`config.mk`:
```
export PLATFORM = ihp-sg13g2
export DESIGN_NAME = uart_tx_engine
export DESIGN_NICKNAME = d
export VERILOG_FILES = /design/src/rtl/uart_tx_engine.sv
export SDC_FILE = /design/constraint.sdc
export NUM_CORES = 1
export LEC_CHECK = 0
export ABC_AREA = 1
export BUFFER_PORTS_ARGS = -buffer_cell sg13g2_buf_2
export CORE_ASPECT_RATIO = 0.9
export CORE_MARGIN = 20
export CORE_UTILIZATION = 40
export DETAILED_ROUTE_END_ITERATION = 10
export PLACE_DENSITY_LB_ADDON = 0.15
export SLEW_MARGIN = 20
export SYNTH_ARGS = -nofsm -noshare
export SYNTH_HDL_FRONTEND = slang
export SYNTH_SLANG_ARGS = --single-unit
```
`constraint.sdc`:
```
create_clock -name clk -period 1.1 [get_ports clk]
set_clock_uncertainty 0.05 [all_clocks]
set_input_delay 0.11 -clock clk [delete_from_list [all_inputs] [get_ports clk]]
set_output_delay 0.11 -clock clk [all_outputs]
set_load 0.1 [all_outputs]
```
`src/rtl/uart_tx_engine.sv`:
```
// UART transmit engine: byte FIFO feeding an 8N1 serialiser with a maskable end-of-frame pulse.
// Define UART_TX_PARITY_EN to insert an even-parity bit after bit 7 (8E1 framing).
module uart_tx_engine #(
    parameter int DIV        = 16,
    parameter int FIFO_DEPTH = 4
) (
    input  logic       clk,
    input  logic       arst,
    input  logic       we,
    input  logic [7:0] dat,
    input  logic       dis_int,
    output logic       tx,
    output logic       full,
    output logic       busy,
    output logic       inter,
    output logic       ovf
);
    localparam int AW = $clog2(FIFO_DEPTH);
    localparam int CW = $clog2(DIV);
    localparam logic [CW-1:0] CNT_MAX  = CW'(DIV - 1);
    localparam logic [AW:0]   FULL_CNT = (AW + 1)'(FIFO_DEPTH);

`ifdef UART_TX_PARITY_EN
    typedef enum logic [2:0] {S_IDLE, S_START, S_DATA, S_PARITY, S_STOP} state_t;
`else
    typedef enum logic [2:0] {S_IDLE, S_START, S_DATA, S_STOP} state_t;
`endif

    logic [7:0]    r_mem [FIFO_DEPTH];
    logic [AW-1:0] r_wptr;
    logic [AW-1:0] r_rptr;
    logic [AW:0]   r_count;
    logic          r_full;
    logic          r_ovf;

    state_t        r_state;
    logic [CW-1:0] r_cnt;
    logic [2:0]    r_bit;
    logic [7:0]    r_shift;
    logic          r_tx;
    logic          r_inter;
`ifdef UART_TX_PARITY_EN
    logic          r_par;
`endif

    logic          w_push;
    logic          w_pop;
    logic          w_nonempty;
    logic          w_last;
    logic [7:0]    w_head;
    logic [AW:0]   w_count_nxt;

    assign w_nonempty = (r_count != '0);
    assign w_last     = (r_cnt == '0);
    assign w_head     = r_mem[r_rptr];
    assign w_push     = we && !r_full;
    // The FSM takes the head byte when idle or on the final stop-bit cycle, so frames chain gap-free.
    assign w_pop      = w_nonempty && ((r_state == S_IDLE) || ((r_state == S_STOP) && w_last));

    always_comb begin
        w_count_nxt = r_count;
        if (w_push && !w_pop)
            w_count_nxt = r_count + 1'b1;
        else if (!w_push && w_pop)
            w_count_nxt = r_count - 1'b1;
    end

    always_ff @(posedge clk) begin
        if (w_push)
            r_mem[r_wptr] <= dat;
    end

    always_ff @(posedge clk or negedge arst) begin
        if (!arst) begin
            r_wptr  <= '0;
            r_rptr  <= '0;
            r_count <= '0;
            r_full  <= 1'b0;
            r_ovf   <= 1'b0;
        end else begin
            if (w_push)
                r_wptr <= r_wptr + 1'b1;
            if (w_pop)
                r_rptr <= r_rptr + 1'b1;
            r_count <= w_count_nxt;
            r_full  <= (w_count_nxt == FULL_CNT);
            if (we && r_full)
                r_ovf <= 1'b1;
        end
    end

    always_ff @(posedge clk or negedge arst) begin
        if (!arst) begin
            r_state <= S_IDLE;
            r_cnt   <= '0;
            r_bit   <= '0;
            r_shift <= '0;
            r_tx    <= 1'b1;
            r_inter <= 1'b0;
`ifdef UART_TX_PARITY_EN
            r_par   <= 1'b0;
`endif
        end else begin
            r_inter <= 1'b0;
            case (r_state)
                S_IDLE: begin
                    r_tx <= 1'b1;
                    if (w_nonempty) begin
                        r_shift <= w_head;
`ifdef UART_TX_PARITY_EN
                        r_par   <= ^w_head;
`endif
                        r_cnt   <= CNT_MAX;
                        r_tx    <= 1'b0;
                        r_state <= S_START;
                    end
                end
                S_START: begin
                    if (w_last) begin
                        r_cnt   <= CNT_MAX;
                        r_bit   <= '0;
                        r_tx    <= r_shift[0];
                        r_state <= S_DATA;
                    end else begin
                        r_cnt <= r_cnt - 1'b1;
                    end
                end
                S_DATA: begin
                    if (w_last) begin
                        r_cnt <= CNT_MAX;
                        if (r_bit == 3'd7) begin
`ifdef UART_TX_PARITY_EN
                            r_tx    <= r_par;
                            r_state <= S_PARITY;
`else
                            r_tx    <= 1'b1;
                            r_state <= S_STOP;
`endif
                        end else begin
                            r_bit   <= r_bit + 1'b1;
                            r_shift <= {1'b0, r_shift[7:1]};
                            r_tx    <= r_shift[1];
                        end
                    end else begin
                        r_cnt <= r_cnt - 1'b1;
                    end
                end
`ifdef UART_TX_PARITY_EN
                S_PARITY: begin
                    if (w_last) begin
                        r_cnt   <= CNT_MAX;
                        r_tx    <= 1'b1;
                        r_state <= S_STOP;
                    end else begin
                        r_cnt <= r_cnt - 1'b1;
                    end
                end
`endif
                S_STOP: begin
                    // Registered one cycle early so the pulse coincides with the last stop-bit cycle.
                    if (r_cnt == CW'(1))
                        r_inter <= !dis_int;
                    if (w_last) begin
                        if (w_nonempty) begin
                            r_shift <= w_head;
`ifdef UART_TX_PARITY_EN
                            r_par   <= ^w_head;
`endif
                            r_cnt   <= CNT_MAX;
                            r_tx    <= 1'b0;
                            r_state <= S_START;
                        end else begin
                            r_tx    <= 1'b1;
                            r_state <= S_IDLE;
                        end
                    end else begin
                        r_cnt <= r_cnt - 1'b1;
                    end
                end
                default: begin
                    r_tx    <= 1'b1;
                    r_state <= S_IDLE;
                end
            endcase
        end
    end

    assign tx    = r_tx;
    assign inter = r_inter;
    assign full  = r_full;
    assign ovf   = r_ovf;
    assign busy  = (r_state != S_IDLE) || w_nonempty;
endmodule

```
# Word-level counts from Yosys, hierarchy flattened
# Memory sizes are Yosys's and may differ from the RTL's.
# Cells that the tools add are included.
# totals
register_bits,29
ramBits,32
input_bits,12
out_inout_bits,5
wordCells,86
n_memories,1
# classes
n_addsub,6
eq_ne,12
mux,32
n_reduce_logical,24
# memory_table
name,words,word_bits,rd,rd_ports_with_merged_regs,write_ports,line_no,text
r_mem,4,8,1,0,1,29,logic [7:0] r_mem [FIFO_DEPTH];
# ops
cell,n
$mux 8,4
$mux 3,10
$pmux 8 s3,1
$mux 4,3
$ne 2x2->1 const B,6
$pmux 3 s4,1
$pmux 4 s3,1
$reduce_bool 3->1,4
$mux 1,10
$reduce_and 4->1,2
$add 3x1->3 const B,2
$eq 3x2->1 const B,2
$eq 3x3->1 const B,2
$logic_and 1x1->1,6
$pmux 3 s2,1
$reduce_and 5->1,1
$add 2x1->2 const B,2
$eq 4x1->1 const B,1
$logic_not 1->1,4
$logic_not 4->1,1
$pmux 1 s4,1
$sub 4x1->4 const B,1
$eq 3x1->1 const B,1
$logic_not 3->1,1
5 further kinds,6

# Logic depth before layout (Yosys ltp)
# Gate-level depths: netlist of run 1.
# depth
ltp_word,8
depth_mapped,12
ltp_nobuf,12

# Worst setup path after synthesis of run 1
# Ideal clock, no wire load.
# synth_timing
path_type,register -> register
startpoint,reg r_full (netlist: full)
endpoint,mem r_mem[0][0]
setup_time_ns,0.128
t_arrival_ns,1.105
required_time_ns,0.922
slack_ns,-0.183
path_stages_with_launch,7
n_path_buf,1
synth_period_minus_slack_ns,1.283
cell_sequence,dfrbpq_1 > nor2_2 > inv_1 > nor2_1 > nand2_2 > buf_2 > o21ai_1
# synth_via
elab_chain_cells,4
# synth_rtl
element,line_no,text
from (decl),33,logic r_full;
from (signal assigned),86,r_full <= (w_count_nxt == FULL_CNT);
$logic_not 1->1,56,assign w_push = we && !r_full;
$logic_and 1x1->1,56,
$mux 1,69,if (w_push)
$mux 1 (not written as such),70,r_mem[r_wptr] <= dat;
to (decl),29,
# No other way between the ends.

# Worst setup path in the final report of run 1
# layout_timing
startpoint,reg r_cnt[3]
endpoint,reg r_full (netlist: full)
# layout_via
elab_chain_cells,8
elab_cells_between_ends,10
classes_between,eq/ne (1); mux (2); reduce/logical (7)
# layout_rtl
element,line_no,text
from (decl),37,logic [CW-1:0] r_cnt;
from (signal assigned),125,r_cnt <= r_cnt - 1'b1;
from (signal assigned),145,r_cnt <= r_cnt - 1'b1;
from (signal assigned),177,r_cnt <= r_cnt - 1'b1;
$logic_not 4->1 *,54,assign w_last = (r_cnt == '0);
$logic_and 1x1->1 *,58,assign w_pop = w_nonempty && ((r_state == S_IDLE) || ((r_state == S_STOP) && w_last));
$logic_or 1x1->1 *,58,
$logic_and 1x1->1 *,58,
$logic_and 1x1->1 / $logic_not 1->1 (equally long branches),"64, 62",
$mux 3 / $logic_and 1x1->1 (equally long branches),"64, 62",
$mux 3 *,62,if (w_push && !w_pop)
named net w_count_nxt[1],51,logic [AW:0] w_count_nxt;
$eq 3x3->1 *,86,
# The timed path passes the listed nets; every way through them passes the cells marked *.
# A chain may end at the register's enable or synchronous reset.

==> reports/results.txt, run 1 <==
outcome -> finished, violations left
failing checks -> max-fanout violations, negative setup slack
share of post-route cells with drive strength above 1 -> 19.8%
CP max-delay cell -> dfrbpq_2
Iter 0 DRT Violations -> 120
Worst EP required -> 1260 ps
switching part of the total -> 22.4%
row count -> 28
Combinational Power Share -> 18.5%
Root Driver -> buf_4
Worst Hold Class -> input port to flip-flop
largest net degree at the start of global routing -> 17
initial antenna violation count -> 0
post-DR wirelength/cell -> 18.4 um
most frequent cells in the layout -> o21ai_1, buf_1, dfrbpq_1
max-fanout violation count -> 1
Tcrit/Tclk final -> 106%
VDD IR-drop max -> 21.4 mV
Layout area overhead -> 29.6%
fmax -> 0.854 GHz
Die Y -> 149 um
Worst-Margin Slew -> 218 ps
DIE AREA -> 24100 um^2
Final Hold Vio Count -> 0
IO Port Bufs -> 16
pre-CTS WS -> -43.2 ps
Reg clk slew, reported paths -> 30 ps
clk sink count -> 60
worst r2r path cells -> 12
vias post-DR -> 2433
Die X-Extent -> 161 um
Antenna Nets Post-Route -> 0
Residual DRC -> 0
crit path kind -> flip-flop to flip-flop
RSZ-0062 raised after global routing -> yes
Reg power frac -> 57.2%
DR pass1 iterations -> 4
Worst Setup Start Kind -> flip-flop
switching power -> 1.58 mW
Synth cell types -> 28
Max Cap Viol -> 0
R2R Setup Slk -> -70 ps
Static Leak -> 406 nW
CTS tree -> done
hold path endpoint -> inter
post-DP HPWL -> 6390 um
all-layer global routing usage -> 5.32%
GP Congestion -> 0.467
PD cells -> 1030 nW/um^2
Tot Pwr -> 7.07 mW
drt via density -> 5.08
final hold slack -> 221 ps
endpoints failing setup -> 11
# Taps -> 0
Hold Path Stages -> 3
delay-heaviest family, CP -> simple AND/OR/NAND/NOR gates
Reg-to-Reg End -> full
min-delay src -> dis_int
commonest non-fill, non-tap cell in the layout -> o21ai_1
Tmin final -> 1170 ps
Buf+Inv Stages, Crit Path -> 2
synth warn -> 1
synthesized flop and latch total -> 60
crit end category -> flip-flop
vias in the first global route -> 2542
smallest setup slack after layout -> -71.3 ps
Crit path top cell by count -> nand2_2
total congestion overflow -> 0
Seq/Total Area, Yosys -> 55.5%
Arr. time, crit path -> 1330 ps
Internal -> 5.49 mW
worst rel slew slack -> 91.3%
Core Footprint -> 12800 um^2
IO Count -> 17
Clk pwr share -> 24.3%
initial core utilization -> 41.4%
Avg Inst Size Synth -> 15.7 um^2
CP cell instances -> nor2_2 -> nand3_1 -> nand2_2 -> nand2_2 -> buf_8 -> nand2_2 -> nand2_2 -> nand2_2 -> nand2_2 -> inv_2 -> nand2_2 -> nor2b_2
CTS Buf Count -> 17
H-Tree Depth -> 4
Clock Latency Late Sink -> 330 ps
cell area after synthesis -> 5290 um^2
Synth Instances -> 338
Final Max Slew Viols -> 0
Crit Path Max Fanout -> 5
Nets -> 489
clk buf depth -> 2
RR Startpoint -> r_cnt[3]
global-route wire length before repair -> 14300 um
total wire length -> 8810 um
ANT cells -> 0
crit-path max cell delay -> 180 ps
[power groups by stage]
stage	clock, mW	sequential, mW	combinational [mW]
2_1_floorplan	0	4.10	0.766
3_3_place_gp	0	4.05	1.14
3_5_place_dp	0	4.06	1.16
4_1_cts	1.77	4.05	1.24
5_1_grt	1.86	4.09	1.47
6_report	1.72	4.05	1.31
[tightest hold or removal path, stage by stage]
cell and delay [ps]:
dlygate4sd3_1 340, buf_2 70, nor4_1 40
[worst max path at each step]
stage	cells after the start	to	slack, ps	from
after floorplan	10	r_shift[4]	3	r_state[0]
final	12	full	-70	r_cnt[3]
after CTS	9	r_shift[7]	-30	r_state[1]
after global routing	12	r_count[0]	-140	r_state[0]
after detailed placement	9	r_shift[7]	-40	r_state[1]
after global placement	13	full	-8	r_state[1]
[state kept, by name, summed over array words and instances (netlist names)]
register,count
r_mem,32
r_shift,8
r_cnt,4
r_bit,3
r_count,3
r_rptr,2
r_state,2
r_wptr,2
full,1
inter,1
ovf,1
tx,1
[synth_stat cells, drive strengths merged]
cell type	n	area, um^2
nor2	13	112
inv	52	290
a21o	3	38.1
nand4	1	10.9
xnor2	4	58.1
nand3b	1	12.7
and2	1	9.07
a21oi	20	181
dfrbpq	60	2940
nand2b	6	59.9
o21ai	69	626
mux2	1	18.1
nand3	21	191
nand2	64	501
buf	13	156
nor4	1	10.9
a22oi	3	32.5
tiehi	1	7.26
nor2b	3	30.8
nor3	1	9.07
[cell families after synthesis]
| family | after synthesis | share of synthesized area (%) |
|---|---|---|
| AOI/OAI and AO/OA | 95 | 16.6 |
| xor gates and xnor gates | 4 | 1.10 |
| buffers and inverters | 65 | 8.43 |
| DFF | 60 | 55.5 |
| muxes | 1 | 0.343 |
| other | 1 | 0.137 |
| and+or+nand+nor | 112 | 17.9 |
[what timing repair did]
action                                  in CTS  in global routing
pin swaps                                    2                  4
hold buffers                                11                  0
endpoints found under the setup margin      10                 19
endpoints found under the hold margin       38                  0
gates cloned                                 0                  0
setup buffers                               16                 11
gates resized for setup                     19                 15
[layer usage]
metal	GRT usage, %	wire length [um]	part of all wire [%]	vias to the layer above
Metal1	-	-	-	1395
Metal2	13.3	4890	55	1019
Metal3	8.59	3860	44	19
Metal4	0	71	0.81	0
Metal5	0	0	0	-
[through the flow]
| step | instance area [um^2] | instances | setup TNS [ps] | utilization, % |
|---|---|---|---|---|
| floorplan | 5530 | 369 | 0 | - |
| global placement | 5980 | 426 | -8.41 | 46.7 |
| detailed placement | 5980 | 426 | -213 | 46.7 |
| CTS | 6750 | 474 | -106 | 52.7 |
| global route | 6860 | 479 | -1220 | 53.6 |
| finish | 6860 | 479 | -367 | 53.6 |
[layout make-up]
cell class	instances	area, um^2
Clock buffer	17	392
Tie cell	32	232
Fill cell	757	5940
Inverter	52	307
Multi-Input combinational cell	212	1950
Timing Repair Buffer	102	1010
Clock inverter	4	21.8
Sequential cell	60	2950
(Power assumes the default switching activity.)
==> inputs of run 2 (changes only) <==
- CORE_UTILIZATION: 40 -> 28
==> run 2 against run 1 <==
The run still ends with max-fanout violations, negative setup slack unresolved. Utilization is 13 points lower. Critical path depth is 1 higher. Combinational power is 4% lower. Setup slack better by 39 ps. Critical path type unchanged. Critical endpoint unchanged.
==> reports/results.txt, run 2 (synthesis results as in run 1) <==
Fillers -> 1149 (+52%)
Worst EP required -> 1220 ps (-40 ps)
# Taps -> 0 (unchanged)
largest reg by FF count -> r_mem
DIE AREA -> 31500 um^2 (+31%)
Die Y -> 170 um (+14%)
pre-CTS WS -> -34.2 ps (+9.04 ps)
Crit Path Max Fanout -> 4 (-1)
ANT cells -> 0 (unchanged)
total wire length -> 9280 um (+5.3%)
R2R Setup Slk -> -30 ps (+40 ps)
crit path kind -> flip-flop to flip-flop
routed length on Metal4 -> 36 um (-49%)
CP cell instances -> buf_1 -> nor2_2 -> inv_1 -> nand2_2 -> buf_1 -> nand3_1 -> buf_4 -> nand2_1 -> nand2_2 -> nand2_2 -> inv_2 -> nand2_2 -> nor2b_2
PD cells -> 1160 nW/um^2 (+13%)
endpoints failing setup -> 2 (-9)
most frequent cells in the layout -> o21ai_1, buf_1, dfrbpq_1
vias post-DR -> 2441 (+0.33%)
IO Port Bufs -> 16 (unchanged)
worst r2r path cells -> 13 (+1)
Tcrit/Tclk final -> 103% (-3.6 points)
Layout area overhead -> 37.1%
all-layer global routing usage -> 4.33% (-0.98 points)
Static Leak -> 715 nW (+76%)
Final Hold Vio Count -> 0 (unchanged)
failing checks -> max-fanout violations, negative setup slack
Reg clk slew, reported paths -> 30 ps (about the same)
largest net degree at the start of global routing -> 17 (unchanged)
global-route wire length before repair -> 15000 um (+4.9%)
DR pass1 iterations -> 4 (unchanged)
Clock Latency Late Sink -> 290 ps (-40 ps)
vias in the first global route -> 2598 (+2.2%)
fmax -> 0.883 GHz (+3.5%)
Worst Setup Start Kind -> flip-flop
total congestion overflow -> 0 (unchanged)
CTS Buf Count -> 17 (unchanged)
initial core utilization -> 29.4% (-12 points)
RSZ-0062 raised after global routing -> yes
RR Startpoint -> r_state[1]
IO Count -> 17 (unchanged)
drt via density -> 5.05 (-0.50%)
top sig layer -> Metal4
clk buf depth -> 2 (unchanged)
share of post-route cells with drive strength above 1 -> 20.3% (+0.46 points)
post-DP HPWL -> 6520 um (+2.0%)
Worst Hold Class -> input port to flip-flop
Arr. time, crit path -> 1260 ps (-70 ps)
crit path from -> r_state[1]
Root Driver -> buf_8
placed cells -> 420 (-1.4%)
routed length on Metal2 -> 5210 um (+6.7%)
Worst-Margin Slew -> 222 ps (+3.47 ps)
Iter 0 DRT Violations -> 74 (-38%)
Tot Pwr -> 8.45 mW (+19%)
Cell Count, Final, Fillers Out -> 483 (+0.84%)
Reg-to-Reg End -> full
Antenna Nets Post-Route -> 0 (unchanged)
GP Congestion -> 0.469 (+0.49%)
Crit path top cell by count -> nand2_2
initial antenna violation count -> 0 (unchanged)
commonest non-fill, non-tap cell in the layout -> o21ai_1
VDD IR-drop max -> 23.9 mV (+12%)
Nets -> 482 (-1.4%)
post-DR wirelength/cell -> 19.2 um (+4.5%)
worst rel slew slack -> 91.2% (-0.14 points)
Tmin final -> 1130 ps (-39.2 ps)
sequential standard cell area -> 2940 um^2 (-0.31%)
Final Max Slew Viols -> 0 (unchanged)
outcome -> finished, violations left
max-fanout violation count -> 1 (unchanged)
max reg flops -> 32 (unchanged)
Die X-Extent -> 185 um (+15%)
Multi-input gate area -> 1970 um^2 (+1.1%)
Critical path destination -> full
clk sink count -> 60 (unchanged)
largest registers -> r_mem (32), r_shift (8), r_cnt (4)
smallest setup slack after layout -> -32.1 ps (+39.2 ps)
CP max-delay cell -> dfrbpq_2
Residual DRC -> 0 (unchanged)
row count -> 33 (+18%)
crit end category -> flip-flop
Metal3 wire length -> 4030 um (+4.6%)
Core Footprint -> 18000 um^2 (+41%)
H-Tree Depth -> 4 (unchanged)
crit-path max cell delay -> 200 ps (+20 ps)
Max Cap Viol -> 0 (unchanged)
CTS tree -> done
## run 2: cell count changes in the layout (fill, tap and decap cells not counted), moves of 2 or more
| cell | delta |
|---|---|
| buf_16 | +16 |
| buf_8 | -14 |
| dfrbpq_1 | +5 |
| dfrbpq_2 | -5 |
| nand2_1 | -4 |
| nand2_2 | +4 |
| buf_2 | +3 |
| dlygate4sd3_1 | -2 |
## run 2: final cells by class
type                    count  share of cell area (%)
tie cells                  32                    3.20
clock buffers              28                    11.4
inverters                  52                    4.05
multi-input cells         212                    27.1
flip-flops and latches     60                    40.6
repair buffers             95                    13.3
clock inverters             4                   0.300
## run 2: power by group
part | internal (mW) | switching [mW]
Combinational | 0.529 | 0.729
Sequential | 3.81 | 0.225
Clock | 2.29 | 0.858
## run 2: worst min-delay path by stage
stage	slack (ps)	endpoint	startpoint	cells after the start
after floorplan	120	inter	dis_int	1
after global routing	7	r_mem[3][2]	dat[2]	3
after CTS	0.4	r_mem[3][2]	dat[2]	3
after detailed placement	180	inter	dis_int	2
after global placement	180	inter	dis_int	2
final	10	r_mem[3][2]	dat[2]	3
## run 2: timing repair
action,4_1_cts,5_1_grt
hold buffers,9,0
setup buffers,16,14
pin swaps,1,7
endpoints found under the hold margin,20,0
endpoints found under the setup margin,6,22
gates resized for setup,11,17
## run 2: metrics by stage
| stage | TNS (ps) | hold WS, ps | cell area, um^2 | utilization [%] |
|---|---|---|---|---|
| 2_1_floorplan | 0 | 120 | 5530 | - |
| 3_3_place_gp | 0 | 184 | 5980 | 33.2 |
| 3_5_place_dp | -56.9 | 185 | 5980 | 33.2 |
| 4_1_cts | -12.5 | 0.359 | 7140 | 39.6 |
| 5_1_grt | -1170 | 7.38 | 7260 | 40.3 |
| 6_report | -40.5 | 11.8 | 7260 | 40.3 |
## run 2: worst max-delay path, delay by kind of cell (launching register included)
| kind | cells | cell delay [ps] |
|---|---|---|
| buffers and inverters | 5 | 350 |
| DFF | 1 | 200 |
| and+or+nand+nor | 8 | 400 |
## run 2: metal layers
metal	GRT usage, %	up-vias
Metal3	7.00	10
Metal4	0	0
Metal1	-	1397
Metal2	10.8	1034
Metal5	0	-
==> inputs of run 3 (changes only) <==
--- a/config.mk
+++ b/config.mk
@@ -6,5 +6,4 @@
 export NUM_CORES = 1
 export LEC_CHECK = 0
-export ABC_AREA = 1
 export BUFFER_PORTS_ARGS = -buffer_cell sg13g2_buf_2
 export CORE_ASPECT_RATIO = 0.9
--- a/constraint.sdc
+++ b/constraint.sdc
@@ -3,3 +3,3 @@
 set_input_delay 0.11 -clock clk [delete_from_list [all_inputs] [get_ports clk]]
 set_output_delay 0.11 -clock clk [all_outputs]
-set_load 0.1 [all_outputs]
+set_load 0.005 [all_outputs]
==> run 3 against run 2 <==
The flow finishes with violations (max-fanout violations). Non-clock buffer count shrank 29. Synthesized cell count shrank 32%. Clock power is essentially flat. Register-to-register slack gained 30 ps. Synthesized area shrank 0.24%. Routed wire length shrank 9.3%. Utilization shrank 1.3 points. First-iteration DRC count shrank 32%. Via count shrank 21%. Sequential power grew 3%. Critical path type unchanged. Largest cell class unchanged. Largest power group unchanged.
==> reports/results.txt, run 3 <==
Max Cap Viol -> 0 (unchanged)
post-DR wirelength/cell -> 24.1 um (+26%)
CP max-delay cell -> or4_1
failing checks -> max-fanout violations
vias post-DR -> 1935 (-21%)
initial core utilization -> 29.3% (-0.070 points)
Synth Instances -> 229 (-32%)
Iter 0 DRT Violations -> 50 (-32%)
CTS Buf Count -> 17 (unchanged)
most frequent cells in the layout -> dfrbpq_1, mux2_1, buf_1
Residual DRC -> 0 (unchanged)
max reg flops -> 32 (unchanged)
share of post-route cells with drive strength above 1 -> 20.3% (+0.054 points)
predominant post-synthesis flop cell -> dfrbpq_1
Die X-Extent -> 185 um (about the same)
synthesized flop and latch total -> 60 (unchanged)
row count -> 33 (unchanged)
Fin Setup TNS -> 0 ps (+40.5 ps)
Arr. time, crit path -> 1220 ps (-40 ps)
Synth cell types -> 36 (+29%)
fmax -> 0.909 GHz (+2.9%)
crit-path max cell delay -> 230 ps (+30 ps)
Cell Area, Placed -> 5910 um^2 (-1.2%)
Fillers -> 1116 (-2.9%)
largest reg by FF count -> r_mem
Final Max Slew Viols -> 0 (unchanged)
Static Leak -> 738 nW (+3.2%)
Worst Hold Class -> input port to flip-flop
total wire length -> 8420 um (-9.3%)
largest net degree at the start of global routing -> 17 (unchanged)
Layout area overhead -> 32.9%
outcome -> finished, violations left
GP Congestion -> 0.470 (+0.17%)
design area -> 7020 um^2 (-3.2%)
crit path from -> r_cnt[0]
IO Port Bufs -> 16 (unchanged)
Buf+Inv Stages, Crit Path -> 1 (-4)
endpoints failing setup -> 0 (-2)
most frequent cell after synthesis -> dfrbpq_1
Crit Path Max Fanout -> 8 (+4)
clk sink count -> 60 (unchanged)
RR Startpoint -> r_cnt[0]
clk buf depth -> 2 (unchanged)
ANT cells -> 0 (unchanged)
global-route wire length before repair -> 13700 um (-8.7%)
total congestion overflow -> 0 (unchanged)
cell area after synthesis -> 5280 um^2 (-0.24%)
all-layer global routing usage -> 3.98% (-0.35 points)
drt via density -> 5.54 (+9.7%)
Avg Inst Size Synth -> 23.1 um^2 (+47%)
ranking of synthesized cells by area -> dfrbpq_1, mux2_1, mux4_1, xnor2_1, o21ai_1
max-fanout violation count -> 1 (unchanged)
Core Footprint -> 18000 um^2 (unchanged)
min-delay src -> we
Seq/Total Area, Yosys -> 55.7% (+0.14 points)
post-DP HPWL -> 5930 um (-9.0%)
Clock Latency Late Sink -> 290 ps (about the same)
post-synth top area share -> 55.7% (+0.14 points)
Final Hold Vio Count -> 0 (unchanged)
H-Tree Depth -> 4 (unchanged)
synth warn -> 1 (unchanged)
initial antenna violation count -> 0 (unchanged)
CP cell instances -> or4_1 -> nor2_2 -> nand3b_1 -> nand2b_1 -> buf_8 -> mux2_1
final core occ -> 39.0% (-1.3 points)
vias in the first global route -> 2196 (-15%)
largest registers -> r_mem (32), r_shift (8), r_cnt (4)
Worst Setup Start Kind -> flip-flop
Tmin final -> 1100 ps (-32.4 ps)
Synth area leader -> dfrbpq_1
DIE AREA -> 31500 um^2 (-0.19%)
Commonest cells post-synth -> dfrbpq_1, mux2_1, o21ai_1
delay-heaviest family, CP -> simple AND/OR/NAND/NOR gates
Reg clk slew, reported paths -> 30 ps (about the same)
Worst-Margin Slew -> 222 ps (+0.554 ps)
IO Count -> 17 (unchanged)
RSZ-0062 raised after global routing -> yes
worst rel slew slack -> 91.1% (about the same)
crit path kind -> flip-flop to flip-flop
DR pass1 iterations -> 4 (unchanged)
# Taps -> 0 (unchanged)
Die Y -> 170 um (about the same)
VDD IR-drop max -> 30.9 mV (+29%)
Antenna Nets Post-Route -> 0 (unchanged)
PD cells -> 1220 nW/um^2 (+5.0%)
Nets -> 348 (-28%)
Worst EP required -> 1220 ps (about the same)
Root Driver -> buf_8
crit end category -> flip-flop
Tcrit/Tclk final -> 100% (-2.9 points)
commonest non-fill, non-tap cell in the layout -> dfrbpq_1
CTS tree -> done
[run 3: cell types whose count changed after synthesis, moves of 4 or more]
cell | previous run | this run
nand2_1 | 54 | 10
inv_2 | 4 | 0
nand3_1 | 21 | 3
o21ai_1 | 69 | 12
xnor2_1 | 4 | 8
mux2_2 | 0 | 5
a21oi_1 | 20 | 9
inv_1 | 48 | 6
mux4_1 | 0 | 8
nand2_2 | 10 | 0
mux2_1 | 1 | 43
a22oi_1 | 3 | 7
[run 3: path summary, 6_finish.rpt]
path / to / slack [ps] / depth (start not counted)
setup reg to reg: r_shift[4] / 0.2 / 6
min in group asynchronous: inter / 350 / 2
setup / recovery: r_shift[4] / 0.2 / 6
max in group asynchronous: full / 360 / 3
hold reg to reg: ovf / 230 / 1
hold / removal: r_count[0] / 110 / 4
[run 3: cell type report]
class | count | area (um^2) | share of cell area [%]
Clock inverter | 4 | 21.8 | 0.310
Sequential cell | 60 | 2940 | 41.9
Timing Repair Buffer | 66 | 744 | 10.6
Clock buffer | 28 | 829 | 11.8
Tie cell | 32 | 232 | 3.31
Multi-Input combinational cell | 153 | 2220 | 31.6
Inverter | 6 | 32.7 | 0.465
[run 3: worst register-to-register path: cells and delay by family, from the launching register on]
family | cells | stage delay, ps
buf+inv | 1 | 100
flops | 1 | 190
mux | 1 | 160
simple gates | 4 | 480
[run 3: logic make-up after synthesis]
| group | Yosys count | synth area share, % |
|---|---|---|
| multiplexers | 56 | 22.4 |
| buffers and inverters | 15 | 2.78 |
| flip-flops | 60 | 55.7 |
| XOR/XNOR | 10 | 2.75 |
| other | 1 | 0.137 |
| AND/OR/NAND/NOR | 55 | 10.2 |
| AO/OA/AOI/OAI | 32 | 6.08 |
[run 3: per-stage QoR]
step	power (mW)	hold WS (ps)	setup WS (ps)	cells
finish	8.59	110	0.210	349
detailed placement	5.42	184	-25.8	303
floorplan	5.06	121	-90.6	260
CTS	8.66	103	-6.92	347
global placement	5.42	185	14.4	303
global route	8.95	118	-66.0	349
[run 3: power by group]
part / total [mW] / internal, mW / switching, mW
combinational: 1.28 / 0.822 / 0.454
clock: 3.15 / 2.29 / 0.854
sequential: 4.16 / 3.91 / 0.254
[run 3: repair_timing]
| action | in CTS | in global routing |
|---|---|---|
| endpoints found under the setup margin | 3 | 14 |
| pin swaps | 2 | 7 |
| setup buffers | 1 | 2 |
| endpoints found under the hold margin | 35 | 0 |
| gates resized for setup | 2 | 8 |
| hold buffers | 11 | 0 |
[run 3: layer usage]
layer	wire (um)	vias to the layer above	track usage (%)	share of wire, %
Metal1	-	1081	-	-
Metal2	4560	842	9.56	54
Metal3	3770	12	6.68	45
Metal4	84	0	0	1.0
Metal5	0	-	0	0
